--- src/rtl/uart_reg_master_if.sv ---
// Command/response and register-bus signals of uart_reg_master grouped in one bundle.
// master = the uart_reg_master side, slave = the command source / register file side.
interface uart_reg_master_if;
  logic        cmd_valid;
  logic        cmd_ready;
  logic [1:0]  cmd_op;
  logic [5:0]  cmd_addr;
  logic [31:0] cmd_wdata;
  logic [31:0] cmd_mask;
  logic [31:0] cmd_match;
  logic        rsp_valid;
  logic        rsp_ready;
  logic [31:0] rsp_data;
  logic        rsp_err;
  logic [5:0]  addr;
  logic        we;
  logic        re;
  logic [31:0] write_data;
  logic [31:0] read_data;

  modport master (
    input  cmd_valid, cmd_op, cmd_addr, cmd_wdata, cmd_mask, cmd_match,
    input  rsp_ready, read_data,
    output cmd_ready, rsp_valid, rsp_data, rsp_err,
    output addr, we, re, write_data
  );

  modport slave (
    output cmd_valid, cmd_op, cmd_addr, cmd_wdata, cmd_mask, cmd_match,
    output rsp_ready, read_data,
    input  cmd_ready, rsp_valid, rsp_data, rsp_err,
    input  addr, we, re, write_data
  );
endinterface

--- src/rtl/uart_reg_master.sv ---
// Register-bus master executing write / read / poll commands with a valid/ready response.
// Optional macro UART_POLL_TIMEOUT_EN: end a poll with rsp_err=1 after POLL_MAX_TRIES misses.
module uart_reg_master #(
  parameter int POLL_GAP       = 4,
  parameter int POLL_MAX_TRIES = 255
) (
  input  logic                clk,
  input  logic                rst_n,
  uart_reg_master_if.master   bus,
  output logic [2:0]          state_o
);

  // Handshakes: a transfer happens on a rising edge where valid and ready are both high;
  // valid never depends on ready, and payload is held stable while valid is high.
  typedef enum logic [2:0] {
    IDLE      = 3'd0,
    WRITE     = 3'd1,
    READ      = 3'd2,
    POLL_RD   = 3'd3,
    POLL_WAIT = 3'd4,
    RESP      = 3'd5
  } state_t;

  state_t      state_q, state_d;
  logic [5:0]  addr_q, addr_d;
  logic [31:0] wdata_q, wdata_d;
  logic [31:0] mask_q, mask_d;
  logic [31:0] match_q, match_d;
  logic [31:0] rsp_data_q, rsp_data_d;
  logic [7:0]  gap_q, gap_d;
  logic        hit;
  logic        bus_phase;

`ifdef UART_POLL_TIMEOUT_EN
  logic [7:0]  tries_q, tries_d;
  logic        rsp_err_q, rsp_err_d;
`endif

  assign hit = ((bus.read_data ^ match_q) & mask_q) == 32'd0;

  always_comb begin
    state_d    = state_q;
    addr_d     = addr_q;
    wdata_d    = wdata_q;
    mask_d     = mask_q;
    match_d    = match_q;
    rsp_data_d = rsp_data_q;
    gap_d      = gap_q;
`ifdef UART_POLL_TIMEOUT_EN
    tries_d    = tries_q;
    rsp_err_d  = rsp_err_q;
`endif
    case (state_q)
      IDLE: begin
        if (bus.cmd_valid) begin
          addr_d     = bus.cmd_addr;
          wdata_d    = bus.cmd_wdata;
          mask_d     = bus.cmd_mask;
          match_d    = bus.cmd_match;
          rsp_data_d = 32'd0;
`ifdef UART_POLL_TIMEOUT_EN
          tries_d    = 8'd0;
          rsp_err_d  = 1'b0;
`endif
          case (bus.cmd_op)
            2'b00:   state_d = WRITE;
            2'b10:   state_d = POLL_RD;
            default: state_d = READ;
          endcase
        end
      end
      WRITE: begin
        rsp_data_d = 32'd0;
        state_d    = RESP;
      end
      READ: begin
        rsp_data_d = bus.read_data;
        state_d    = RESP;
      end
      POLL_RD: begin
        rsp_data_d = bus.read_data;
`ifdef UART_POLL_TIMEOUT_EN
        tries_d    = tries_q + 8'd1;
`endif
        if (hit) begin
          state_d = RESP;
`ifdef UART_POLL_TIMEOUT_EN
        end else if (int'(tries_q) + 1 >= POLL_MAX_TRIES) begin
          rsp_err_d = 1'b1;
          state_d   = RESP;
`endif
        end else if (POLL_GAP == 0) begin
          state_d = POLL_RD;
        end else begin
          // Count down from GAP-1 so POLL_WAIT lasts exactly POLL_GAP cycles.
          gap_d   = 8'(POLL_GAP - 1);
          state_d = POLL_WAIT;
        end
      end
      POLL_WAIT: begin
        if (gap_q == 8'd0) state_d = POLL_RD;
        else               gap_d   = gap_q - 8'd1;
      end
      RESP: begin
        if (bus.rsp_ready) state_d = IDLE;
      end
      default: state_d = IDLE;
    endcase
  end

  always_ff @(posedge clk or negedge rst_n) begin
    if (!rst_n) begin
      state_q    <= IDLE;
      addr_q     <= 6'd0;
      wdata_q    <= 32'd0;
      mask_q     <= 32'd0;
      match_q    <= 32'd0;
      rsp_data_q <= 32'd0;
      gap_q      <= 8'd0;
`ifdef UART_POLL_TIMEOUT_EN
      tries_q    <= 8'd0;
      rsp_err_q  <= 1'b0;
`endif
    end else begin
      state_q    <= state_d;
      addr_q     <= addr_d;
      wdata_q    <= wdata_d;
      mask_q     <= mask_d;
      match_q    <= match_d;
      rsp_data_q <= rsp_data_d;
      gap_q      <= gap_d;
`ifdef UART_POLL_TIMEOUT_EN
      tries_q    <= tries_d;
      rsp_err_q  <= rsp_err_d;
`endif
    end
  end

  // All outputs decode registered state only; nothing passes straight through from cmd_* or rsp_ready.
  assign bus_phase      = (state_q == WRITE) || (state_q == READ) || (state_q == POLL_RD);
  assign bus.addr       = bus_phase ? addr_q : 6'd0;
  assign bus.we         = (state_q == WRITE);
  assign bus.re         = (state_q == READ) || (state_q == POLL_RD);
  assign bus.write_data = (state_q == WRITE) ? wdata_q : 32'd0;
  assign bus.cmd_ready  = (state_q == IDLE);
  assign bus.rsp_valid  = (state_q == RESP);
  assign bus.rsp_data   = rsp_data_q;
`ifdef UART_POLL_TIMEOUT_EN
  assign bus.rsp_err    = rsp_err_q;
`else
  assign bus.rsp_err    = 1'b0;
`endif
  assign state_o        = state_q;

endmodule

--- src/flat_wrapper.sv ---
// flat-port wrapper written by rule: the top's interface ports become plain ports
module uart_reg_master_flat 
#(
  parameter int POLL_GAP       = 4,
  parameter int POLL_MAX_TRIES = 255
)
  (clk, rst_n, state_o, bus_cmd_valid, bus_cmd_op, bus_cmd_addr, bus_cmd_wdata, bus_cmd_mask, bus_cmd_match, bus_rsp_ready, bus_read_data, bus_cmd_ready, bus_rsp_valid, bus_rsp_data, bus_rsp_err, bus_addr, bus_we, bus_re, bus_write_data);
  uart_reg_master_if bus_i ();
  input  logic clk;
  input  logic rst_n;
  output logic [2:0] state_o;
  input wire logic [$bits(bus_i.cmd_valid)-1:0] bus_cmd_valid;
  input wire logic [$bits(bus_i.cmd_op)-1:0] bus_cmd_op;
  input wire logic [$bits(bus_i.cmd_addr)-1:0] bus_cmd_addr;
  input wire logic [$bits(bus_i.cmd_wdata)-1:0] bus_cmd_wdata;
  input wire logic [$bits(bus_i.cmd_mask)-1:0] bus_cmd_mask;
  input wire logic [$bits(bus_i.cmd_match)-1:0] bus_cmd_match;
  input wire logic [$bits(bus_i.rsp_ready)-1:0] bus_rsp_ready;
  input wire logic [$bits(bus_i.read_data)-1:0] bus_read_data;
  output wire logic [$bits(bus_i.cmd_ready)-1:0] bus_cmd_ready;
  output wire logic [$bits(bus_i.rsp_valid)-1:0] bus_rsp_valid;
  output wire logic [$bits(bus_i.rsp_data)-1:0] bus_rsp_data;
  output wire logic [$bits(bus_i.rsp_err)-1:0] bus_rsp_err;
  output wire logic [$bits(bus_i.addr)-1:0] bus_addr;
  output wire logic [$bits(bus_i.we)-1:0] bus_we;
  output wire logic [$bits(bus_i.re)-1:0] bus_re;
  output wire logic [$bits(bus_i.write_data)-1:0] bus_write_data;
  assign bus_i.cmd_valid = bus_cmd_valid;
  assign bus_i.cmd_op = bus_cmd_op;
  assign bus_i.cmd_addr = bus_cmd_addr;
  assign bus_i.cmd_wdata = bus_cmd_wdata;
  assign bus_i.cmd_mask = bus_cmd_mask;
  assign bus_i.cmd_match = bus_cmd_match;
  assign bus_i.rsp_ready = bus_rsp_ready;
  assign bus_i.read_data = bus_read_data;
  assign bus_cmd_ready = bus_i.cmd_ready;
  assign bus_rsp_valid = bus_i.rsp_valid;
  assign bus_rsp_data = bus_i.rsp_data;
  assign bus_rsp_err = bus_i.rsp_err;
  assign bus_addr = bus_i.addr;
  assign bus_we = bus_i.we;
  assign bus_re = bus_i.re;
  assign bus_write_data = bus_i.write_data;
  uart_reg_master #(.POLL_GAP(POLL_GAP), .POLL_MAX_TRIES(POLL_MAX_TRIES)) u_core (.clk(clk), .rst_n(rst_n), .bus(bus_i), .state_o(state_o));
endmodule
--- config.mk ---
export PLATFORM = ihp-sg13g2
export DESIGN_NAME = uart_reg_master_flat
export DESIGN_NICKNAME = d
export VERILOG_FILES = /design/src/rtl/uart_reg_master_if.sv /design/src/rtl/uart_reg_master.sv /design/src/flat_wrapper.sv
export SDC_FILE = /design/constraint.sdc
export NUM_CORES = 1
export LEC_CHECK = 0
export ABC_AREA = 1
export BUFFER_PORTS_ARGS = -buffer_cell sg13g2_buf_2
export CELL_PAD_IN_SITES_DETAIL_PLACEMENT = 1
export CELL_PAD_IN_SITES_GLOBAL_PLACEMENT = 2
export CORE_ASPECT_RATIO = 1.2
export CORE_UTILIZATION = 31
export DETAILED_ROUTE_END_ITERATION = 10
export PLACE_DENSITY_LB_ADDON = 0.1
export SYNTH_ARGS = -nofsm -noshare
export SYNTH_HDL_FRONTEND = slang
export SYNTH_SLANG_ARGS = --single-unit
export TNS_END_PERCENT = 50
--- constraint.sdc ---
create_clock -name clk -period 1.1 [get_ports clk]
set_input_delay 0.165 -clock clk [delete_from_list [all_inputs] [get_ports clk]]
set_output_delay 0.165 -clock clk [all_outputs]
set_load 0.1 [all_outputs]
==> metrics.txt, run 1 <==
run status=complete, but fails checks; failing checks=fanout limit, setup timing; critical path data required time=940 ps; Power Internal=0.0215 W; number of antenna cells inserted=0; final critical delay including setup and external delays=1450 ps; number of buffers created by CTS=49; root buffer cell=buf_8; post-synth cell types=25; synthesis-to-layout area growth=76.2%; Worst Hold Endpoint=u_core.bus.rsp_data[15]$_DFFE_PN0P_; Die Span Y=250 um; Pins Over Slew Limit=0; headroom to the max-slew limit=0.906; routability cong.=0.564; antenna violations before repair=0; top cells by area in the synthesized netlist=dfrbpq_1, mux2_1, nand2_1, o21ai_1, nor2b_1; final core occ=0.556; number of top-level pins=218; Floorplan Core Area=37900 sq um; synthesized-area fraction occupied by ao, oa, aoi and oai cells=0.0567; quantity of I/O buffers inserted on ports=216; Hold Crit Depth=4; simple-gate portion of the synthesized area=0.162; latest clock arrival within the worst-skew pair=around 370 ps; depth of the worst register-to-register path=12; via count of the first global-routing pass=7001; worst hold slack=34.0 ps; path type of the worst setup path=reg -> out; overall global routing resource usage=0.0861; fill cell total of the finished layout=2313; slack of the worst reg-to-reg path=-270 ps; Worst Setup End Kind=output pin; share of the clock period used by the worst path=1.32; TritonCTS clock tree=built; cells traversed along the worst timing path=buf_8, nor2_2, inv_2, nor2_2, inv_4, buf_2, nor2b_2, buf_16; highest-utilization routing layer at the global route stage=Metal2; synthesized netlist net count=781; Final Setup Violations=186; placement row count=56; net switching power=0.0102 W; die area=53600 sq um; Metal2 track demand over resource in global routing=0.212; part of the power in registers=0.368; setup repair after global routing missed its margin=true; die width=214 um; data arrival time of the critical path=1290 ps; worst r2r src=u_core.state_o[1]$_DFFE_PN0P_; reported max-cap violation count=0; post-route clock skew=between 8 and 9 ps; nature of the critical path startpoint=flop; number of nets in the finished design=1288; Post-Synthesis Cell Area=12000 sq um; worst hold path startpoint=bus_read_data[15]; fmax=0.689 GHz; via count normalized by instance count=5.27; proportion of synthesized chip area in sequential cells=0.594; fraction of synthesized area in multiplexers=0.130; minimum setup slack after placement=-255 ps; violation count after the first detailed-route iteration=205; post-route cell area=21100 sq um; Sinks on Clock Net=145; First-pass DRT Iterations=4; endpoint of the worst register-to-register path=u_core.gap_q[5]$_DFFE_PN0P_; Metal4 usage=0; worst min path class=in -> reg; share of layout cells above drive strength 1=0.370; portion of synthesized cell area occupied by the leading cell type=0.594; top flip-flop cell by instance count after synthesis=dfrbpq_1; setup TNS=-24430 ps; actual slew at the worst max-slew pin=between 200 and 250 ps; Logic pwr share=0.434; clock slew seen by the registers of the worst setup and hold paths=30 ps; cell type of the slowest stage on the worst timing path=dfrbpq_2; starting density of the core=0.316; relative contribution of the clock network to total power=0.198; Seq cells post-synth=145; Residual DRC=0; largest incremental delay on the critical path=190 ps; final antenna-violating net count=0; number of levels the H-tree was split into=5; smallest setup slack after layout=-351 ps; most common cell type on the critical path=nor2_2; Area after DPL=16800 sq um; maximum fanout along the worst path=6; detailed placer's ending HPWL=26.0 mm; Metal3 usage in global routing=0.139; clock buffer depth=3; grt ovf=0; PwrDens=1500 nW/um^2; Tapcells=0; total length of routed wires=34.9 mm; count of vias placed by the detailed router=6120; max-fanout violation count=1; Ys Warns=1; IR drop worst, VDD=14300 uV; number of instances in the synthesized netlist=641; average routed wire per standard cell=between 30 and 40 um; maximum number of pins on one net before global-route repair=17; net switching share of the total power=0.321; share of the synthesized netlist area taken by xor and xnor gates=0.0109; syn_area_per_cell=18.7 sq um; cell type with the highest aggregate area in the netlist=dfrbpq_1; Pleak=1190 nW; wire length of the first global-routing pass=between 50 and 60 mm; dominant combinational cell family by area after synthesis=simple AND/OR/NAND/NOR gates; Final Hold Fails=0
stage by stage:
stage	std cells	power, W
floorplan	641	0.0195
global placement	969	0.0237
detailed placement	969	0.0240
CTS	1154	0.0312
global route	1161	0.0330
finish	1161	0.0316
registers in the layout, summed over array words and instances, names as in the netlist:
signal               count
u_core.wdata_q          32
u_core.addr_q            6
u_core.bus.rsp_data     32
u_core.match_q          32
u_core.gap_q             8
u_core.mask_q           32
u_core.state_o           3
cell usage after synthesis, drive strengths merged (2+ instances only):
cell type / n
nand2b: 11
nand3: 27
nor2b: 41
dfrbpq: 145
mux2: 86
xor2: 7
or2: 6
o21ai: 44
inv: 62
nand2: 106
a21oi: 28
buf: 25
nor3: 3
nor2: 44
xnor2: 2
power by group through the flow:
stage               Sequential, W  Combinational [W]  Clock (W)
floorplan                  0.0135            0.00603          0
global placement           0.0116             0.0121          0
detailed placement         0.0117             0.0123          0
CTS                        0.0116             0.0132    0.00635
global route               0.0118             0.0145    0.00662
finish                     0.0116             0.0137    0.00627
worst max-delay path by stage:
stage	startpoint	to	slack [ps]	cells after the start
global placement	u_core.state_o[0]$_DFFE_PN0P_	u_core.gap_q[1]$_DFFE_PN0P_	-200	11
finish	u_core.state_o[1]$_DFFE_PN0P_	bus_write_data[15]	-350	8
detailed placement	u_core.state_o[0]$_DFFE_PN0P_	u_core.gap_q[5]$_DFFE_PN0P_	-250	11
floorplan	u_core.state_o[1]$_DFFE_PN0P_	bus_write_data[10]	-470	6
global route	u_core.state_o[1]$_DFFE_PN0P_	bus_write_data[15]	-450	8
CTS	u_core.state_o[1]$_DFFE_PN0P_	bus_write_data[20]	-340	8
layout make-up:
class                           instances  area (sq um)  share of cell area
Tie cell                                1          7.26            0.000344
Clock buffer                           49          1500              0.0713
Clock inverter                         15          81.6             0.00387
Timing Repair Buffer                  481          7440               0.353
Multi-Input combinational cell        408          4580               0.217
Sequential cell                       145          7110               0.337
Inverter                               62           354              0.0168
placed cells by master, fill, tap and decap left out, types with 4 or more instances in the layout:
cell and count:
buf_4 12, xor2_1 7, nand2_1 102, nand2b_1 8
buf_1 75, a21oi_1 22, mux2_1 86, dlygate4sd3_1 113
nor2_1 17, nand2_2 4, buf_2 194, nor2_2 27
or2_1 6, buf_16 65, dfrbpq_1 142, buf_8 71
o21ai_1 44, inv_1 72, nor2b_2 38, nand3_1 27
a21oi_2 6
logic make-up (layout without fill, tap and decap cells):
logic type	after synthesis	count (layout)
xor gates and xnor gates	9	9
DFF	145	145
AOI/OAI and AO/OA	74	74
muxes	86	86
other	1	1
and+or+nand+nor	239	239
buffers and inverters	87	607
per-layer routing:
layer / wire [um] / vias to the layer above / part of all wire
Metal5: 0 / - / 0
Metal4: 147 / 0 / 0.0042
Metal3: 15500 / 28 / 0.44
Metal2: 19200 / 2851 / 0.55
Metal1: - / 3241 / -
timing repair:
| item | 4_1_cts | 5_1_grt |
|---|---|---|
| endpoints found under the setup margin | 62 | 181 |
| resized for setup | 41 | 46 |
| endpoints found under the hold margin | 113 | 0 |
| hold buffers | 113 | 0 |
| setup buffers | 8 | 10 |
| pin swaps | 4 | 6 |
critical path, delay by kind of cell (launching register included):
family	cells	cell delay (ps)
DFF	1	190
and+or+nand+nor	3	250
buffers and inverters	5	470
No activity file was read; power rests on OpenSTA's default activity.
==> run 2: changes to the inputs <==
- ABC_AREA: 1 -> default
- CORE_UTILIZATION: 31 -> 32
==> run 2 against run 1 <==
Against the previous run: the run still ends with fanout limit, setup timing unresolved; die area decreased by 5.6%; sequential power barely moved; register-to-register slack improved by 130 ps; core utilization grew 1.2 points; worst setup slack improved by 57 ps; first-iteration DRC count increased by 33%; maximum frequency is 4.1% higher; critical path depth unchanged; worst hold slack lost 12 ps; critical path type unchanged; critical endpoint is now bus_we; largest cell class is now registers.
==> metrics.txt, run 2 <==
Residual DRC=0 (unchanged); clock slew seen by the registers of the worst setup and hold paths=30 ps (about the same); Floorplan Core Area=35300 sq um (was 37900 sq um); actual slew at the worst max-slew pin=247 ps (was 235 ps); number of levels the H-tree was split into=5 (unchanged); synthesis-to-layout area growth=73.9% (was 76.2%); placement row count=54 (was 56); number of instances in the synthesized netlist=511 (was 641); die area=50600 sq um (was 53600 sq um); Final Hold Fails=0 (unchanged); data arrival time of the critical path=1230 ps (was 1290 ps); via count of the first global-routing pass=6433 (was 7001); Tapcells=0 (unchanged); Metal3 Routed Length=13.6 mm (was 15.5 mm); slack of the worst reg-to-reg path=-140 ps (was -270 ps); number of buffers created by CTS=49 (unchanged); antenna violations before repair=0 (unchanged); PwrDens=1540 nW/um^2 (was 1500 nW/um^2); Sinks on Clock Net=145 (unchanged); most common cell after layout, fill and taps aside=buf_2 (unchanged); failing checks=fanout limit, setup timing (unchanged); max-fanout violation count=1 (unchanged); die width=208 um (was 214 um); total length of routed wires=32.9 mm (was 34.9 mm); Die Span Y=243 um (was 250 um); Seq cells post-synth=145 (unchanged); headroom to the max-slew limit=0.902 (was 0.906); DR WL Metal4=278 um (was 147 um); proportion of synthesized chip area in sequential cells=0.616 (was 0.594); post-route clock skew=4.71 ps (was 8.28 ps); number of nets in the finished design=1142 (was 1288); top cells by area in the synthesized netlist=dfrbpq_1, mux2_1, a22oi_1, xor2_1, and2_1 (was dfrbpq_1, mux2_1, nand2_1, o21ai_1, nor2b_1); synthesized netlist net count=651 (was 781); post-synth cell types=32 (was 25); maximum fanout along the worst path=8 (was 6); average routed wire per standard cell=32.4 um (was 30.1 um); leading cell types by count after synthesis=dfrbpq_1, mux2_1, a22oi_1 (was dfrbpq_1, nand2_1, mux2_1); First-pass DRT Iterations=4 (unchanged); Hold Crit Depth=3 (was 4); reported max-cap violation count=0 (unchanged); number of top-level pins=218 (unchanged); setup repair after global routing missed its margin=true (unchanged); commonest cells after routing, fill and taps aside=buf_2, dfrbpq_1, dlygate4sd3_1 (unchanged); fill cell total of the finished layout=2057 (was 2313); fmax=0.718 GHz (was 0.689 GHz); depth of the worst register-to-register path=8 (was 12); routability cong.=0.557 (was 0.564); Final Setup Violations=138 (was 186); total design power=0.0308 W (was 0.0316 W); worst hold path startpoint=bus_read_data[15] (unchanged); final critical delay including setup and external delays=1390 ps (was 1450 ps); smallest setup slack after layout=-294 ps (was -351 ps); endpoint of the worst register-to-register path=u_core.gap_q[1]$_DFFE_PN0P_ (was u_core.gap_q[5]$_DFFE_PN0P_); Pleak=1110 nW (was 1190 nW); top flip-flop cell by instance count after synthesis=dfrbpq_1 (unchanged); Pins Over Slew Limit=0 (unchanged); clock buffer depth=3 (unchanged); wire length of the first global-routing pass=49.1 mm (was 51.8 mm); worst hold slack=21.8 ps (was 34.0 ps); Ys Warns=1 (unchanged); cell type with the highest aggregate area in the netlist=dfrbpq_1 (unchanged); share of the clock period used by the worst path=1.27 (was 1.32); critical path data required time=940 ps (about the same); overall global routing resource usage=0.0871 (was 0.0861); maximum number of pins on one net before global-route repair=17 (unchanged); starting density of the core=0.327 (was 0.316); via count normalized by instance count=5.48 (was 5.27); final antenna-violating net count=0 (unchanged); Worst Setup End Kind=output pin (unchanged); worst r2r src=u_core.state_o[1]$_DFFE_PN0P_ (unchanged); Worst Hold Endpoint=u_core.bus.rsp_data[15]$_DFFE_PN0P_ (unchanged); syn_area_per_cell=22.6 sq um (was 18.7 sq um); quantity of I/O buffers inserted on ports=216 (unchanged); violation count after the first detailed-route iteration=273 (was 205); portion of synthesized cell area occupied by the leading cell type=0.616 (was 0.594); number of antenna cells inserted=0 (unchanged); root buffer cell=buf_8 (unchanged); Post-Synthesis Cell Area=11500 sq um (was 12000 sq um); latest clock arrival within the worst-skew pair=370 ps (about the same); path type of the worst setup path=reg -> out (unchanged); nature of the critical path startpoint=flop (unchanged); most frequent cell after synthesis=dfrbpq_1 (unchanged); count of vias placed by the detailed router=5566 (was 6120); grt ovf=0 (unchanged); IR drop worst, VDD=18100 uV (was 14300 uV); WL Metal2=19.0 mm (was 19.2 mm); detailed placer's ending HPWL=25.1 mm (was 26.0 mm); worst min path class=in -> reg (unchanged); run status=complete, but fails checks (unchanged); share of layout cells above drive strength 1=0.387 (was 0.370); TritonCTS clock tree=built (unchanged)
run 2: layout make-up:
cell class,count,area (sq um),share of cell area
tie cells,1,7.26,0.000362
clock inverters,15,81.6,0.00407
multi-input cells,298,4050,0.202
flip-flops and latches,145,7110,0.355
repair buffers,468,7080,0.353
inverters,39,218,0.0109
clock buffers,49,1500,0.0750
run 2: worst max-delay path, stage by stage, from the launching register on:
cell	delay [ps]
dfrbpq_2	190
buf_2	80
nor2b_2	50
nor2b_2	120
buf_8	110
buf_1	100
buf_8	80
buf_8	60
buf_16	80
run 2: how the worst max path moves through the flow:
stage,startpoint,end,cells after the start
after floorplan,u_core.state_o[2]$_DFFE_PN0P_,u_core.match_q[0]$_DFFE_PN0P_,6
final,u_core.state_o[1]$_DFFE_PN0P_,bus_we,8
after CTS,u_core.state_o[1]$_DFFE_PN0P_,bus_write_data[15],7
after global routing,u_core.state_o[1]$_DFFE_PN0P_,bus_we,8
after global placement,bus_read_data[0],u_core.gap_q[1]$_DFFE_PN0P_,7
after detailed placement,bus_read_data[0],u_core.gap_q[1]$_DFFE_PN0P_,7
run 2: cell families after synthesis:
logic type | share of synthesized area
flip-flops | 0.616
multiplexers | 0.161
AND/OR/NAND/NOR | 0.0788
buffers and inverters | 0.0425
AO/OA/AOI/OAI | 0.0611
XOR/XNOR | 0.0403
other | 0.000630
run 2: per-stage QoR:
step	instances	setup WS, ps	setup TNS [ps]	util	instance area, sq um
3_3_place_gp	827	-247	-2350	0.458	16200
4_1_cts	1003	-314	-13120	0.560	19700
2_1_floorplan	511	-555	-71090	-	11800
5_1_grt	1015	-381	-27310	0.568	20100
3_5_place_dp	827	-259	-2760	0.458	16200
6_report	1015	-294	-16000	0.568	20100
run 2: layer usage:
layer   GRT usage  vias to the layer above  part of all wire
Metal2      0.226                     2633              0.58
Metal1          -                     2888                 -
Metal3      0.132                       45              0.41
Metal4          0                        0            0.0085
Metal5          0                        -                 0
run 2: power by group:
| part | switching, W | total (W) | internal, W |
|---|---|---|---|
| Combinational | 0.00695 | 0.0129 | 0.00591 |
| Clock | 0.00191 | 0.00626 | 0.00435 |
| Sequential | 0.000941 | 0.0117 | 0.0108 |
| Total | 0.00981 | 0.0308 | 0.0210 |
run 2: repair_timing:
item	4_1_cts	5_1_grt
setup buffers	2	14
setup endpoints to repair	61	156
hold endpoints to repair	110	1
hold buffers	110	1
resized for setup	51	33
pin swaps	12	14
==> run 3: changes to the inputs <==
- CORE_UTILIZATION: 32 -> 33
- CTS_BUF_LIST: default -> sg13g2_buf_2 sg13g2_buf_4 sg13g2_buf_8
==> run 3 against run 2 <==
Against the previous run: the run still ends with fanout limit, setup timing unresolved; non-clock buffer count down 95; die area down 2.6%; first-iteration DRC count down 30%; critical path type unchanged.
==> metrics.txt, run 3 (synthesized netlist as in run 2, its figures left out) <==
Floorplan Core Area=34000 sq um (was 35300 sq um); number of nets in the finished design=1047 (was 1142); net switching power=0.00952 W (was 0.00981 W); headroom to the max-slew limit=0.905 (was 0.902); average routed wire per standard cell=33.3 um (was 32.4 um); worst min path class=in -> reg (unchanged); path type of the worst setup path=reg -> out (unchanged); TritonCTS clock tree=built (unchanged); starting density of the core=0.339 (was 0.327); Pins Over Slew Limit=0 (unchanged); number of top-level pins=218 (unchanged); number of non-filler instances in the completed layout=920 (was 1015); clock slew seen by the registers of the worst setup and hold paths=30 ps (about the same); most common cell after layout, fill and taps aside=buf_2 (unchanged); share of layout cells above drive strength 1=0.433 (was 0.387); IR drop worst, VDD=21800 uV (was 18100 uV); die area=49300 sq um (was 50600 sq um); count of vias placed by the detailed router=5116 (was 5566); number of buffers created by CTS=49 (unchanged); placement row count=53 (was 54); quantity of I/O buffers inserted on ports=216 (unchanged); # placed instances=838 (was 827); Logic pwr share=0.434 (was 0.417); via count normalized by instance count=5.56 (was 5.48); Power Internal=0.0200 W (was 0.0210 W); post-route clock skew=7.16 ps (was 4.71 ps); final critical delay including setup and external delays=1370 ps (was 1390 ps); Die Span Y=240 um (was 243 um); detailed placer's ending HPWL=24.5 mm (was 25.1 mm); Sinks on Clock Net=145 (unchanged); max-fanout violation count=1 (unchanged); routability cong.=0.553 (was 0.557); Worst Setup End Kind=output pin (unchanged); total design power=0.0295 W (was 0.0308 W); Metal3 Routed Length=13.5 mm (was 13.6 mm); DR WL Metal4=172 um (was 278 um); actual slew at the worst max-slew pin=238 ps (was 247 ps); part of the power in registers=0.396 (was 0.380); reported max-cap violation count=0 (unchanged); smallest setup slack after layout=-272 ps (was -294 ps); relative contribution of the clock network to total power=0.170 (was 0.203); net switching share of the total power=0.322 (was 0.318); total length of routed wires=30.6 mm (was 32.9 mm); share of the clock period used by the worst path=1.25 (was 1.27); violation count after the first detailed-route iteration=190 (was 273); Final Setup Violations=52 (was 138); synthesis-to-layout area growth=57.2% (was 73.9%); First-pass DRT Iterations=4 (unchanged); Area after DPL=16100 sq um (was 16200 sq um); run status=complete, but fails checks (unchanged); maximum fanout along the worst path=5 (was 8); grt ovf=0 (unchanged); antenna violations before repair=0 (unchanged); commonest cells after routing, fill and taps aside=buf_2, dfrbpq_1, mux2_1 (was buf_2, dfrbpq_1, dlygate4sd3_1); post-route cell area=18100 sq um (was 20100 sq um); WL Metal2=17.0 mm (was 19.0 mm); PwrDens=1630 nW/um^2 (was 1540 nW/um^2); Final Hold Fails=0 (unchanged); die width=206 um (was 208 um); critical path data required time=940 ps (about the same); setup TNS=-10280 ps (was -16000 ps); number of levels the H-tree was split into=5 (unchanged); number of antenna cells inserted=0 (unchanged); latest clock arrival within the worst-skew pair=300 ps (was 370 ps); worst hold slack=54.8 ps (was 21.8 ps); wire length of the first global-routing pass=45.4 mm (was 49.1 mm); via count of the first global-routing pass=5912 (was 6433); final antenna-violating net count=0 (unchanged); Residual DRC=0 (unchanged); nature of the critical path startpoint=flop (unchanged); Pleak=1120 nW (was 1110 nW); maximum number of pins on one net before global-route repair=17 (unchanged); clock buffer depth=3 (unchanged); failing checks=fanout limit, setup timing (unchanged); root buffer cell=buf_8 (unchanged); data arrival time of the critical path=1210 ps (was 1230 ps); Tapcells=0 (unchanged); setup repair after global routing missed its margin=true (unchanged); fmax=0.729 GHz (was 0.718 GHz); overall global routing resource usage=0.0826 (was 0.0871)
==> run 3: changes by cell type in the layout (fill, tap and decap cells not counted), sizes merged <==
cell         change
buf             +16
dlygate4sd3    -111
==> run 3: what timing repair did <==
item	in CTS	in global routing
endpoints found under the hold margin	0	0
endpoints found under the setup margin	62	164
hold buffers	0	0
setup buffers	6	14
gates resized for setup	47	57
pin swaps	24	11
==> run 3: power groups by stage <==
| stage | clock network (W) | registers [W] | logic [W] |
|---|---|---|---|
| detailed placement | 0 | 0.0118 | 0.0118 |
| global route | 0.00535 | 0.0119 | 0.0135 |
| CTS | 0.00509 | 0.0117 | 0.0122 |
| floorplan | 0 | 0.0136 | 0.00541 |
| global placement | 0 | 0.0117 | 0.0117 |
| finish | 0.00501 | 0.0117 | 0.0128 |
==> run 3: area by class of cell <==
type                            count  area, sq um
Fill cell                        2070        15900
Sequential cell                   145         7110
Timing Repair Buffer              373         5530
Multi-Input combinational cell    298         4030
Clock buffer                       49         1160
Inverter                           39          214
Clock inverter                     15         81.6
Tie cell                            1         7.26
==> run 3: path summary, 6_finish.rpt <==
kind,from,endpoint,slack (ps),cells after the start
setup / recovery,u_core.state_o[0]$_DFFE_PN0P_,bus_write_data[5],-270,7
hold / removal,bus_cmd_mask[23],u_core.mask_q[23]$_DFFE_PN0P_,50,2
setup reg to reg,u_core.state_o[1]$_DFFE_PN0P_,u_core.gap_q[0]$_DFFE_PN0P_,-170,9
hold reg to reg,u_core.bus.rsp_data[5]$_DFFE_PN0P_,u_core.bus.rsp_data[5]$_DFFE_PN0P_,300,2
max in group asynchronous,rst_n,u_core.bus.rsp_data[5]$_DFFE_PN0P_,480,4
min in group asynchronous,rst_n,u_core.bus.rsp_data[9]$_DFFE_PN0P_,130,1
==> run 3: critical path, stage by stage (launching register included) <==
cell and delay [ps]:
dfrbpq_2 190, nor2b_2 110, nor2b_2 130, buf_8 100, buf_1 90, buf_8 70, and2_2 120, buf_16 90
==> run 3: through the flow <==
stage,util,setup slack [ps]
3_3_place_gp,0.473,-155
5_1_grt,0.532,-370
3_5_place_dp,0.473,-152
6_report,0.532,-272
2_1_floorplan,-,-555
4_1_cts,0.517,-282
==> run 3: routing by layer <==
layer,global-route usage,part of all wire
Metal5,0,0
Metal4,0,0.0056
Metal3,0.130,0.44
Metal2,0.208,0.55
